[config.mk]
export PLATFORM = ihp-sg13g2
export DESIGN_NAME = sequential_divider
export DESIGN_NICKNAME = d
export VERILOG_FILES = /design/src/rtl/sequential_divider.sv
export SDC_FILE = /design/constraint.sdc
export NUM_CORES = 1
export LEC_CHECK = 0
export BUFFER_PORTS_ARGS = -buffer_cell sg13g2_buf_1
export CORE_MARGIN = 17
export CORE_UTILIZATION = 59
export DETAILED_ROUTE_END_ITERATION = 8
export GPL_ROUTABILITY_DRIVEN = 0
export PLACE_DENSITY = 0.83
export RECOVER_POWER = 25
export SETUP_SLACK_MARGIN = 0.05
export SYNTH_ARGS = -nofsm -noshare
export SYNTH_HDL_FRONTEND = slang
export SYNTH_SLANG_ARGS = --single-unit
export TNS_END_PERCENT = 1
[constraint.sdc]
create_clock -name clk -period 2.55 [get_ports clk]
set_clock_uncertainty 0.05 [all_clocks]
set_input_delay 0.51 -clock clk [delete_from_list [all_inputs] [get_ports clk]]
set_output_delay 0.51 -clock clk [all_outputs]
set_load 0.02 [all_outputs]
[src/rtl/sequential_divider.sv]
// Multi-cycle unsigned restoring divider: one quotient bit per clock, MSB first.
// Divide-by-zero finishes one edge after acceptance with an all-ones quotient.
module sequential_divider #(
  parameter int WORD_LENGTH = 16
) (
  input  logic                   clk,
  input  logic                   reset,
  input  logic                   Start,
  input  logic [WORD_LENGTH-1:0] Dividend,
  input  logic [WORD_LENGTH-1:0] Divisor,
  output logic                   ready,
  output logic [WORD_LENGTH-1:0] Quotient,
  output logic [WORD_LENGTH-1:0] Remainder,
  output logic                   DivByZero
);

  localparam int W     = WORD_LENGTH;
  localparam int CNT_W = $clog2(W + 1);
  localparam logic [CNT_W-1:0] CNT_LAST = CNT_W'(W - 1);
  localparam logic [CNT_W-1:0] CNT_ONE  = CNT_W'(1);

  typedef enum logic [1:0] {
    IDLE = 2'd0,
    BUSY = 2'd1,
    DONE = 2'd2
  } state_t;

  state_t           state_q, state_d;
  logic [W:0]       prem_q, prem_d;
  logic [W-1:0]     dvd_q, dvd_d;
  logic [W-1:0]     dsr_q, dsr_d;
  logic [CNT_W-1:0] cnt_q, cnt_d;
  logic [W-1:0]     quo_q, quo_d;
  logic [W-1:0]     rem_q, rem_d;
  logic             ready_q, ready_d;
  logic             dbz_q, dbz_d;

  logic [W:0]       prem_sh;
  logic [W:0]       diff;
  logic             q_bit;
  logic [W:0]       prem_step;
  logic [W-1:0]     dvd_step;

  // Next-state and datapath: one restoring step per BUSY cycle.
  always_comb begin
    state_d = state_q;
    prem_d  = prem_q;
    dvd_d   = dvd_q;
    dsr_d   = dsr_q;
    cnt_d   = cnt_q;
    quo_d   = quo_q;
    rem_d   = rem_q;
    ready_d = ready_q;
    dbz_d   = dbz_q;

    // Remainder stays below the divisor, so its top bit is always free for the shift.
    prem_sh   = {prem_q[W-1:0], dvd_q[W-1]};
    diff      = prem_sh - {1'b0, dsr_q};
    q_bit     = ~diff[W];
    prem_step = q_bit ? diff : prem_sh;
    dvd_step  = {dvd_q[W-2:0], q_bit};

    case (state_q)
      IDLE: begin
        if (Start) begin
          dvd_d   = Dividend;
          dsr_d   = Divisor;
          prem_d  = {(W+1){1'b0}};
          cnt_d   = {CNT_W{1'b0}};
          ready_d = 1'b0;
          dbz_d   = 1'b0;
          state_d = (Divisor == {W{1'b0}}) ? DONE : BUSY;
        end else begin
          state_d = IDLE;
        end
      end
      BUSY: begin
        prem_d = prem_step;
        dvd_d  = dvd_step;
        if (cnt_q == CNT_LAST) begin
          quo_d   = dvd_step;
          rem_d   = prem_step[W-1:0];
          ready_d = 1'b1;
          state_d = DONE;
        end else begin
          cnt_d = cnt_q + CNT_ONE;
        end
      end
      DONE: begin
        // DONE without ready means a divide-by-zero was just accepted.
        if (!ready_q) begin
          quo_d   = {W{1'b1}};
          rem_d   = dvd_q;
          dbz_d   = 1'b1;
          ready_d = 1'b1;
        end else if (Start) begin
          dvd_d   = Dividend;
          dsr_d   = Divisor;
          prem_d  = {(W+1){1'b0}};
          cnt_d   = {CNT_W{1'b0}};
          ready_d = 1'b0;
          dbz_d   = 1'b0;
          state_d = (Divisor == {W{1'b0}}) ? DONE : BUSY;
        end else begin
          state_d = DONE;
        end
      end
      default: begin
        state_d = IDLE;
      end
    endcase
  end

  // State registers with synchronous reset.
  always_ff @(posedge clk) begin
    if (reset) begin
      state_q <= IDLE;
      prem_q  <= {(W+1){1'b0}};
      dvd_q   <= {W{1'b0}};
      dsr_q   <= {W{1'b0}};
      cnt_q   <= {CNT_W{1'b0}};
      quo_q   <= {W{1'b0}};
      rem_q   <= {W{1'b0}};
      ready_q <= 1'b0;
      dbz_q   <= 1'b0;
    end else begin
      state_q <= state_d;
      prem_q  <= prem_d;
      dvd_q   <= dvd_d;
      dsr_q   <= dsr_d;
      cnt_q   <= cnt_d;
      quo_q   <= quo_d;
      rem_q   <= rem_d;
      ready_q <= ready_d;
      dbz_q   <= dbz_d;
    end
  end

  assign ready     = ready_q;
  assign Quotient  = quo_q;
  assign Remainder = rem_q;
  assign DivByZero = dbz_q;

endmodule

======== Word level (Yosys, flattened, before mapping) ========
Index checks and enable logic that the tools add are counted.
storage, ports and cells
  output and inout port bits .............. 34
  register bits after elaboration ......... 90
  input bits .............................. 35
  word-level logic and storage cells ...... 65
cells by class
  mux-type cells .......................... 34
  bitwise logic cells ..................... 1
  equal/unequal tests ..................... 8
  add/subtract/negate cells ............... 2
  reduce and logical (&&, ||, !) cells .... 11
operators with widths
  operator             count
  $mux 16              8
  $pmux 16 s2          3
  $mux 17              3
  $pmux 17 s3          1
  $pmux 16 s3          1
  $sub 17x16->17       1
  $logic_not 16->1     1
  $mux 5               3
  $pmux 5 s3           1
  $mux 2               5
  $ne 2x2->1 const B   5
  $reduce_and 3->1     3
  $mux 1               6
  $pmux 2 s3           1
  $reduce_and 2->1     3
  $add 5x1->5 const B  1
  $eq 5x4->1 const B   1
  $reduce_bool 2->1    2
  $pmux 1 s3           1
  $reduce_bool 3->1    1
  $eq 2x1->1 const B   1
  $eq 2x2->1 const B   1
  $logic_not 2->1      1
  $pmux 1 s2           1
  $not 1->1            1

======== Longest topological paths before layout ========
Gate-level depths: netlist (run 1).
  depth in word-level cells ............... 5
  mapped depth ............................ 15
  gate-level depth less buffers ........... 12

======== Worst setup path after synthesis (run 1) ========
No wires, ideal clock.
  path kind ............................... flip-flop to flip-flop
  start ................................... reg prem_q[3]
  end ..................................... reg rem_q[10] (netlist: Remainder[10])
  data required time ...................... 2.372 ns
  cell stages (with the launch flop) ...... 15
  library setup time ...................... 0.128 ns
  clock period less this slack ............ 2.014 ns
  buffers on the path ..................... 2
  arrival ................................. 1.836 ns
  path slack .............................. 0.536 ns
  cell sequence ........................... dfrbpq_1 > xnor2_1 > and3_2 > or3_1 > a21oi_1 > or4_1 > a21oi_2 > a221oi_1 > or3_1 > o21ai_1 > buf_8 > buf_8 > nand4_1 > xor2_1 > o21ai_1
on the way
  word-level cells in the longest chain between the ends .. 4
ends and longest elaborated chain
  what                      line  RTL
  start: declaration        29    logic [W:0] prem_q, prem_d;
  start signal: assignment  118   prem_q <= {(W+1){1'b0}};
  start signal: assignment  128   prem_q <= prem_d;
  $sub 17x16->17            58    diff = prem_sh - {1'b0, dsr_q};
  $mux 17                   60    prem_step = q_bit ? diff : prem_sh;
  $mux 16                   80    if (cnt_q == CNT_LAST) begin
  $pmux 16 s2               63    case (state_q)
  end signal: assignment    123   rem_q <= {W{1'b0}};
  end signal: assignment    133   rem_q <= rem_d;
  end: declaration          34    logic [W-1:0] rem_q, rem_d;
Every way passes these cells. The select of a mux whose other input is x is not followed.
A chain may end at the register's enable or synchronous reset.

======== Final worst setup path (run 1) ========
  start ................................... reg dsr_q[0]
  end ..................................... reg prem_q[11]
on the way
  word-level cells in the longest chain between the ends .. 3
ends and longest elaborated chain
  what                      line  RTL
  start: declaration        31    logic [W-1:0] dsr_q, dsr_d;
  start signal: assignment  120   dsr_q <= {W{1'b0}};
  start signal: assignment  130   dsr_q <= dsr_d;
  $sub 17x16->17            58
  $mux 17                   60
  $pmux 17 s3               63
Every way passes these cells.

==> results.tsv, run 1 <==
metric	value	unit
setup TNS	0	ps
largest net degree at the start of global routing	17	
leakage	314	nW
ys flop type	dfrbpq_1	
Initial Util	0.612	
DIE WIDTH	159	um
P_sw	0.693	mW
fill count	740	
critical-path cell list	nor2b_2, a221oi_1, nand3b_1, a21oi_1, or3_1, a21oi_2, a221oi_1, buf_1, nor3_1, o21ai_1, buf_2, nand4_1, xor2_1, o21ai_1	
outcome	complete, but fails checks	
Clock Power Share	0.255	
Syn. warnings	1	
fmax	427	MHz
PnR worst setup slack	207	ps
final core utilization	0.716	
largest area contributor in the netlist	dfrbpq_1	
Switching Fraction	0.209	
mapped cell area	9240	um2
crit path max fanout	8	
Worst path slowest cell	a221oi_1	
CTS Hold Buffers Added	0	
DRT Wirelength	18.6	mm
max-slew violations	0	
full die area	25300	um2
share of cells above drive strength 1	0.0348	
DRC viols	0	
Mapped Cells	613	
clock-pin slew on the worst setup and hold paths	40	ps
CTS tree	done	
TritonCTS Buffers	17	
Setup CP Type	reg -> reg	
fin crit period	2340	ps
antenna violations before repair	0	
CP Capture Type	flip-flop	
Pint	2.63	mW
WP data arrival	2490	ps
worst path bufs/invs	2	
most common cell after layout, fill and taps aside	buf_1	
slowest stage delay, CP	220	ps
Cell Pwr Density	307	nW/um2
first-pass GRT wire length	30.0	mm
routed wire length on Metal3	7.91	mm
Routed WL per cell	23.1	um
failing checks	fanout limit	
Hold Slack	234	ps
DP Worst Slack	161	ps
Yosys cell types	34	
CTS HTree Levels	4	
worst-margin pin slew	414	ps
Reg area	4360	um2
Synth area leaders	dfrbpq_1 (47%), nand2_1 (7.4%), a21oi_1 (7.1%)	
Worst EP required	2700	ps
Setup crit start kind	flip-flop	
Root Buffer	buf_4	
crit-path leading delay family	compound AO/OA/AOI/OAI gates	
most frequent cells in the layout	buf_1 (124), nand2_1 (94), dfrbpq_1 (89), tiehi (89), a21oi_1 (72)	
hpwl dp	14.6	mm
Max Cap Viol	0	
R2R Setup Slk	210	ps
combinational share of power	0.145	
via count	4899	
worst skew pair latency	340	ps
Yosys top cell area share	0.472	
slew margin rel.	0.835	
max-fanout violation count	1	
worst vdd ir	0.0101	V
vias per cell	6.09	
Seq pwr share	0.601	
final hold viol count	0	
DR WL Metal4	1.18	mm
TritonRoute pass-1 iters	5	
crit share post-route	0.919	
DRT iter0 DRCs	389	
multi-input logic area	4250	um2
number of tapcells	0	
CTS max path bufs	2	
P&R area growth vs syn	17.0	%
Rows	32	
CTS Sinks	89	
# port buffers	68	
synthesized area per cell	15.1	um2
All-Layer GR Usage	0.100	
Hold Path Class	reg -> reg	
Core Footprint	15100	um2
post-synthesis sequential area ratio	0.472	
Antenna Cells	0	
number of nets in the layout	835	
post-route ant nets	0	
register bit total from synthesis	89	
Metal2 Wirelength	9.55	mm
vias in the first global route	4706	
GR Overflow Total	0	
final setup vio count	0	
Chip Height	159	um
# IOs	69	
## registers in the layout (all words and copies together), names as in the netlist
register	flops
dvd_q	16
prem_q	16
ready	1
Remainder	16
state_q	2
Quotient	16
dsr_q	16
DivByZero	1
cnt_q	5
## cell type report
cell class / count / share of cell area
clock buffers: 17 / 0.0362
repair buffers: 128 / 0.0871
inverters: 34 / 0.0171
flip-flops and latches: 89 / 0.403
clock inverters: 7 / 0.00352
multi-input cells: 441 / 0.393
tie cells: 89 / 0.0597
## worst reg2reg max path: stages, from the launching register on
cell and delay (ps):
dfrbpq_1 200, nor2b_2 140, a221oi_1 100, nand3b_1 190, a21oi_1 140, or3_1 140
a21oi_2 110, a221oi_1 220, buf_1 130, nor3_1 50, o21ai_1 110, buf_2 180
nand4_1 170, xor2_1 160, o21ai_1 120
## final timing paths
path                             from                       end  depth (start not counted)
min          Quotient[7]$_SDFFE_PP0P_  Quotient[7]$_SDFFE_PP0P_                          2
max             dsr_q[0]$_SDFFE_PP0P_   prem_q[11]$_SDFFE_PP0P_                         14
max reg2reg     dsr_q[0]$_SDFFE_PP0P_   prem_q[11]$_SDFFE_PP0P_                         14
min reg2reg  Quotient[7]$_SDFFE_PP0P_  Quotient[7]$_SDFFE_PP0P_                          2
## cells in the mapped netlist, types with 5 or more instances
master,number
nand2_1,94
dfrbpq_1,89
a21oi_1,72
o21ai_1,61
buf_1,41
inv_1,34
nand3_1,29
nand4_1,22
nor2_1,22
a21o_1,19
xor2_1,17
a22oi_1,16
nand2b_1,16
xnor2_1,15
nor2b_1,10
nor3_1,10
nor4_1,7
a221oi_1,5
buf_8,5
## power groups by stage
stage          Sequential, mW  Combinational, mW  Clock [mW]
4_1_cts                  1.99              0.431       0.862
6_report                 1.99              0.480       0.845
2_1_floorplan            1.99              0.366           0
5_1_grt                  2.00              0.528       0.914
3_5_place_dp             2.01              0.428           0
3_3_place_gp             2.01              0.411           0
## what timing repair did
item / 4_1_cts / 5_1_grt
setup endpoints to repair: 0 / 23
gates resized for setup: 0 / 2
setup buffers: 0 / 16
## metal layers
layer / global-route usage / part of all wire / vias up
Metal3: 0.144 / 0.42 / 210
Metal1: - / - / 2462
Metal4: 0.00196 / 0.063 / 2
Metal5: 0 / 0.000054 / -
Metal2: 0.271 / 0.51 / 2225
## stage by stage
stage,instances,power (mW),instance area [um2]
final,805,3.32,10800
after global routing,805,3.44,10800
after global placement,765,2.42,10300
after detailed placement,765,2.44,10300
after CTS,789,3.29,10700
after floorplan,701,2.36,9880
## cell families (layout without fill, tap and decap cells)
kind of cell / Yosys count / after routing / synth area share
AO/OA/AOI/OAI: 175 / 175 / 0.186
AND/OR/NAND/NOR: 232 / 232 / 0.219
XOR/XNOR: 32 / 32 / 0.0503
buffers and inverters: 82 / 186 / 0.0675
flip-flops: 89 / 89 / 0.472
multiplexers: 2 / 2 / 0.00393
other: 1 / 89 / 0.000785
Note: power is estimated with default switching activity, not from simulation.
==> run 2, diff against run 1 <==
==> constraint.sdc (replaced) <==
create_clock -name clk -period 2.3 [get_ports clk]
set_clock_uncertainty 0.05 [all_clocks]
set_input_delay 0.46 -clock clk [delete_from_list [all_inputs] [get_ports clk]]
set_output_delay 0.46 -clock clk [all_outputs]
set_load 0.02 [all_outputs]
==> results.tsv, run 2 (synthesis results as in run 1) <==
metric	value	unit	change
worst skew pair latency	340	ps	about the same
multi-input logic area	4270	um2	was 4250 um2
Root Buffer	buf_4		unchanged
first-pass GRT wire length	30.4	mm	was 30.0 mm
Metal2 Wirelength	10.5	mm	was 9.55 mm
R2R Setup Slk	-20	ps	was 210 ps
DRC viols	0		unchanged
CTS tree	done		unchanged
TritonRoute pass-1 iters	5		unchanged
crit share post-route	1.01		was 0.919
Hold Path Class	reg -> reg		unchanged
Routed WL per cell	24.3	um	was 23.1 um
P&R area growth vs syn	18.5	%	was 17.0%
Reg area	4360	um2	about the same
vias in the first global route	4718		was 4,706
RSZ-0062 raised after global routing	true		
Min-Delay Path Depth	2		unchanged
WP data arrival	2470	ps	was 2490 ps
routed wire length on Metal3	8.12	mm	was 7.91 mm
number of nets in the layout	838		was 835
post-route non-filler standard cell count	808		was 805
number of tapcells	0		unchanged
PnR worst setup slack	-15.8	ps	was 207 ps
failing checks	fanout limit, setup timing		was fanout limit
Placed Cells	773		was 765
CTS HTree Levels	4		unchanged
clock-pin slew on the worst setup and hold paths	40	ps	about the same
DIE WIDTH	159	um	unchanged
fin crit period	2320	ps	was 2340 ps
final setup vio count	6		was 0
vias per cell	6.08		was 6.09
Initial Util	0.612		unchanged
outcome	complete, but fails checks		unchanged
final hold viol count	0		unchanged
worst reg2reg endpoint	Remainder[13]$_SDFFE_PP0P_		was prem_q[11]$_SDFFE_PP0P_
slew margin rel.	0.836		was 0.835
fill count	735		was 740
Antenna Cells	0		unchanged
DRT iter0 DRCs	502		was 389
max-fanout violation count	1		unchanged
leakage	306	nW	was 314 nW
via count	4914		was 4,899
Chip Height	159	um	unchanged
share of cells above drive strength 1	0.0495		was 0.0348
Hold Path End	Quotient[10]$_SDFFE_PP0P_		was Quotient[7]$_SDFFE_PP0P_
# IOs	69		unchanged
Core Footprint	15100	um2	unchanged
total power	3.72	mW	was 3.32 mW
Cell Pwr Density	340	nW/um2	was 307 nW/um2
setup TNS	-42.4	ps	was 0 ps
DR WL Metal4	976	um	was 1.18 mm
worst vdd ir	0.00755	V	was 0.0101 V
hpwl dp	15.3	mm	was 14.6 mm
largest net degree at the start of global routing	17		unchanged
worst-margin pin slew	411	ps	was 414 ps
TritonCTS Buffers	17		unchanged
most frequent cells in the layout	buf_1 (121), nand2_1 (94), tiehi (89)		was buf_1 (124), nand2_1 (94), dfrbpq_1 (89), tiehi (89), a21oi_1 (72)
R2R depth	14		unchanged
max-slew violations	0		unchanged
most common cell after layout, fill and taps aside	buf_1		unchanged
Worst EP required	2450	ps	was 2700 ps
DRT Wirelength	19.6	mm	was 18.6 mm
GR Overflow Total	0		unchanged
All-Layer GR Usage	0.103		was 0.100
CTS Sinks	89		unchanged
Setup CP Type	reg -> reg		unchanged
Setup crit start kind	flip-flop		unchanged
post-route ant nets	0		unchanged
Max Cap Viol	0		unchanged
crit path max fanout	4		was 8
full die area	25300	um2	unchanged
fmax	432	MHz	was 427 MHz
reg-to-reg startpoint	dsr_q[1]$_SDFFE_PP0P_		was dsr_q[0]$_SDFFE_PP0P_
CTS max path bufs	2		unchanged
CP Capture Type	flip-flop		unchanged
HP Start	Quotient[10]$_SDFFE_PP0P_		was Quotient[7]$_SDFFE_PP0P_
Rows	32		unchanged
antenna violations before repair	0		unchanged
# port buffers	68		unchanged
[run 2: cell types whose count changed in the layout (fill, tap and decap cells not counted)]
cell,change
a21oi_1,-3
a21oi_2,+3
buf_1,-3
buf_8,+3
buf_2,+2
dfrbpq_1,-2
dfrbpq_2,+2
buf_16,+1
inv_1,-1
inv_2,+1
[run 2: worst max-delay path by stage]
stage,start,endpoint,slack [ps],cells past startpoint
CTS,prem_q[5]$_SDFFE_PP0P_,prem_q[11]$_SDFFE_PP0P_,60,14
detailed placement,prem_q[0]$_SDFFE_PP0P_,prem_q[11]$_SDFFE_PP0P_,60,14
global route,prem_q[4]$_SDFFE_PP0P_,prem_q[11]$_SDFFE_PP0P_,-150,15
floorplan,prem_q[3]$_SDFFE_PP0P_,Remainder[10]$_SDFFE_PP0P_,290,14
finish,dsr_q[1]$_SDFFE_PP0P_,Remainder[13]$_SDFFE_PP0P_,-20,14
global placement,prem_q[4]$_SDFFE_PP0P_,prem_q[11]$_SDFFE_PP0P_,180,14
[run 2: area by class of cell]
type,instances,area share
clock buffer,17,0.0358
clock inverter,7,0.00348
inverter,34,0.0171
multi-input combinational,441,0.390
sequential,89,0.399
tie,89,0.0590
timing repair buffer,131,0.0963
[run 2: stage by stage]
stage               hold WS (ps)  cell area [um2]  utilization  setup WS, ps
finish                       237            10900        0.725         -15.8
floorplan                    213             9880            -           286
detailed placement           228            10400        0.688          60.0
global route                 224            10900        0.725          -154
CTS                          237            10800        0.717          58.6
global placement             223            10400        0.688           180
[run 2: routing by layer]
metal | global-route usage | share of wire
Metal5 | 0 | 0.00092
Metal4 | 0.00285 | 0.050
Metal3 | 0.151 | 0.41
Metal2 | 0.272 | 0.53
[run 2: what timing repair did]
item / CTS / global route
setup endpoints to repair: 1 / 30
resized for setup: 0 / 11
pin swaps: 0 / 27
hold buffers: 0 / 0
setup buffers: 1 / 10
[run 2: worst max-delay path: stages (launching register included)]
cell and delay [ps]:
dfrbpq_1 180, nand2b_1 110, a221oi_1 200, nand3b_1 170
a21oi_2 110, or4_1 240, a21oi_2 110, a221oi_1 130
or3_1 180, o21ai_1 120, buf_8 150, buf_1 80
nand4_1 110, xor2_1 150, o21ai_1 100
[run 2: where the power goes]
part	total, mW	internal, mW	switching, mW
Clock	0.939	0.534	0.405
Sequential	2.21	2.16	0.0452
Combinational	0.573	0.244	0.329
==> run 3, diff against run 2 <==
--- a/config.mk
+++ b/config.mk
@@ -5,14 +5,15 @@
 export SDC_FILE = /design/constraint.sdc
 export NUM_CORES = 1
 export LEC_CHECK = 0
+export ABC_AREA = 1
 export BUFFER_PORTS_ARGS = -buffer_cell sg13g2_buf_1
 export CORE_MARGIN = 17
-export CORE_UTILIZATION = 59
+export CORE_UTILIZATION = 40
 export DETAILED_ROUTE_END_ITERATION = 8
 export GPL_ROUTABILITY_DRIVEN = 0
-export PLACE_DENSITY = 0.83
 export RECOVER_POWER = 25
 export SETUP_SLACK_MARGIN = 0.05
+export SLEW_MARGIN = 5
 export SYNTH_ARGS = -nofsm -noshare
 export SYNTH_HDL_FRONTEND = slang
 export SYNTH_SLANG_ARGS = --single-unit
==> results.tsv, run 3 <==
metric	value	unit	change
Root Buffer	buf_8		was buf_4
slew margin rel.	0.817		was 0.836
Mapped Cells	595		was 613
outcome	complete, but fails checks		unchanged
Yosys cell types	26		was 34
most frequent cells in the layout	buf_1 (116), a21oi_1 (111), tiehi (89)		was buf_1 (121), nand2_1 (94), tiehi (89)
area of placed instances	9890	um2	was 10,400 um2
GR Overflow Total	0		unchanged
worst vdd ir	0.00863	V	was 0.00755 V
PnR worst setup slack	154	ps	was -15.8 ps
Hold Path Class	reg -> reg		unchanged
CTS max path bufs	2		unchanged
TritonCTS Buffers	17		unchanged
Routed WL per cell	20.9	um	was 24.3 um
P&R area growth vs syn	23.5	%	was 18.5%
ys flop type	dfrbpq_1		unchanged
largest family of logic cells by synthesized area	simple AND/OR/NAND/NOR gates		unchanged
Placed Cells	766		was 773
most common cell after layout, fill and taps aside	buf_1		unchanged
final instance area	10800	um2	was 10,900 um2
number of nets in the layout	830		was 838
final core utilization	0.510		was 0.725
TritonRoute pass-1 iters	4		was 5
Rows	38		was 32
post-synthesis simple-gate area fraction	0.198		was 0.219
fmax	466	MHz	was 432 MHz
number of tapcells	0		unchanged
Antenna Cells	0		unchanged
Setup CP Type	reg -> reg		unchanged
Hold Slack	233	ps	was 237 ps
Chip Height	182	um	was 159 um
register bit total from synthesis	89		unchanged
Yosys top cell area share	0.498		was 0.472
DRT Wirelength	16.7	mm	was 19.6 mm
Switching Fraction	0.225		was 0.209
Syn. warnings	1		unchanged
mux contribution to synthesized area	0		was 0.00393
failing checks	fanout limit		was fanout limit, setup timing
DRT iter0 DRCs	172		was 502
final setup vio count	0		was 6
full die area	33100	um2	was 25,300 um2
Commonest cells post-synth	a21oi_1 (112), dfrbpq_1 (89), nand2_1 (78), inv_1 (64), o21ai_1 (54)		was nand2_1 (94), dfrbpq_1 (89), a21oi_1 (72), o21ai_1 (61), buf_1 (41)
fin crit period	2150	ps	was 2320 ps
Synth area leaders	dfrbpq_1 (50%), a21oi_1 (12%), nand2_1 (6.5%)		was dfrbpq_1 (47%), nand2_1 (7.4%), a21oi_1 (7.1%)
synthesized area per cell	14.7	um2	was 15.1 um2
Min-Delay Path Depth	2		unchanged
All-Layer GR Usage	0.0701		was 0.103
largest area contributor in the netlist	dfrbpq_1		unchanged
DP Worst Slack	65.3	ps	was 60.0 ps
max-slew violations	0		unchanged
antenna violations before repair	0		unchanged
area share of xor/xnor cells in the synthesized design	0.0249		was 0.0503
CTS Sinks	89		unchanged
# IOs	69		unchanged
worst skew pair latency	300	ps	was 340 ps
leakage	698	nW	was 306 nW
vias in the first global route	4402		was 4,718
Initial Util	0.413		was 0.612
max-fanout violation count	1		unchanged
Pint	3.63	mW	was 2.94 mW
vias per cell	5.30		was 6.08
P_sw	1.05	mW	was 0.779 mW
worst-margin pin slew	458	ps	was 411 ps
Worst EP required	2430	ps	was 2450 ps
crit share post-route	0.933		was 1.01
WP data arrival	2270	ps	was 2470 ps
Setup crit start kind	flip-flop		unchanged
crit path from	dsr_q[1]$_SDFFE_PP0P_		unchanged
Cell Pwr Density	433	nW/um2	was 340 nW/um2
post-route non-filler standard cell count	800		was 808
post-synthesis sequential area ratio	0.498		was 0.472
reg-to-reg startpoint	dsr_q[1]$_SDFFE_PP0P_		unchanged
Seq pwr share	0.498		was 0.593
crit path max fanout	5		was 4
Clock Power Share	0.327		was 0.252
hpwl dp	13.6	mm	was 15.3 mm
via count	4236		was 4,914
# port buffers	68		unchanged
CTS HTree Levels	4		unchanged
combinational share of power	0.175		was 0.154
DIE WIDTH	182	um	was 159 um
share of cells above drive strength 1	0.0725		was 0.0495
clock-pin slew on the worst setup and hold paths	30	ps	was 40 ps
first-pass GRT wire length	27.2	mm	was 30.4 mm
Core Footprint	21200	um2	was 15,100 um2
final hold viol count	0		unchanged
CP Capture Type	flip-flop		unchanged
mapped cell area	8750	um2	was 9240 um2
HP Start	Quotient[13]$_SDFFE_PP0P_		was Quotient[10]$_SDFFE_PP0P_
post-route ant nets	0		unchanged
DRC viols	0		unchanged
CTS tree	done		unchanged
count leader, synth	a21oi_1		was nand2_1
Compound-Gate Fraction of Synth Area	0.195		was 0.186
R2R depth	24		was 14
total power	4.68	mW	was 3.72 mW
setup TNS	0	ps	was -42.4 ps
largest net degree at the start of global routing	17		unchanged
Max Cap Viol	0		unchanged
RSZ-0062 raised after global routing	true		unchanged
==> run 3: changes by cell type after synthesis, sizes merged, moves of 12 or more <==
cell / change
buf: -17
a21oi: +38
nand4: -19
nand3: +17
xor2: -12
inv: +34
a21o: -19
==> run 3: final timing paths <==
kind | endpoint | slack [ps]
max | Remainder[3]$_SDFFE_PP0P_ | 150
min | Quotient[13]$_SDFFE_PP0P_ | 230
max reg2reg | Remainder[3]$_SDFFE_PP0P_ | 150
min reg2reg | Quotient[13]$_SDFFE_PP0P_ | 230
==> run 3: critical path, stage by stage, from the launching register on <==
cell and delay, ps:
dfrbpq_2 190, inv_2 40, nor2_2 40, o21ai_1 140, nand2_2 70, nand2_2 40
nand2_2 50, nand2_2 50, nand2_2 50, nand3_1 50, nand3_1 110, nand2_2 60
nand3_1 120, nand2_2 50, nand3_1 90, nand2_2 50, nand2_2 50, nand2_2 40
nand2_2 50, nand3_1 50, nand2_2 150, buf_2 130, o21ai_1 70, nand3_1 130
a21oi_1 80
==> run 3: cell families (layout without fill, tap and decap cells) <==
logic type / count (synthesis) / after routing
buffers and inverters: 99 / 216
AO/OA/AOI/OAI: 184 / 184
XOR/XNOR: 15 / 15
flip-flops: 89 / 89
AND/OR/NAND/NOR: 207 / 207
other: 1 / 89
==> run 3: metal layers <==
metal	wire (um)	up-vias	share of wire	track usage
Metal4	342	0	0.020	0
Metal1	-	2363	-	-
Metal3	7580	49	0.45	0.112
Metal5	0	-	0	0
Metal2	8820	1824	0.53	0.175
==> run 3: final cells by class <==
| type | instances | area (um2) |
|---|---|---|
| flip-flops and latches | 89 | 4370 |
| clock buffers | 17 | 749 |
| fillers | 1253 | 10400 |
| inverters | 68 | 396 |
| tie cells | 89 | 646 |
| clock inverters | 7 | 38.1 |
| repair buffers | 124 | 949 |
| multi-input cells | 406 | 3660 |
==> run 3: power by group through the flow <==
stage               registers (mW)  logic, mW  clock network, mW
floorplan                     2.35      0.612                  0
global placement              2.34      0.743                  0
detailed placement            2.35      0.758                  0
CTS                           2.33      0.768               1.57
global route                  2.34      0.925               1.63
finish                        2.33      0.820               1.53
==> run 3: timing repair <==
item / 4_1_cts / 5_1_grt
endpoints found under the setup margin: 1 / 32
hold buffers: 0 / 0
pin swaps: 1 / 6
setup buffers: 2 / 8
gates resized for setup: 0 / 12
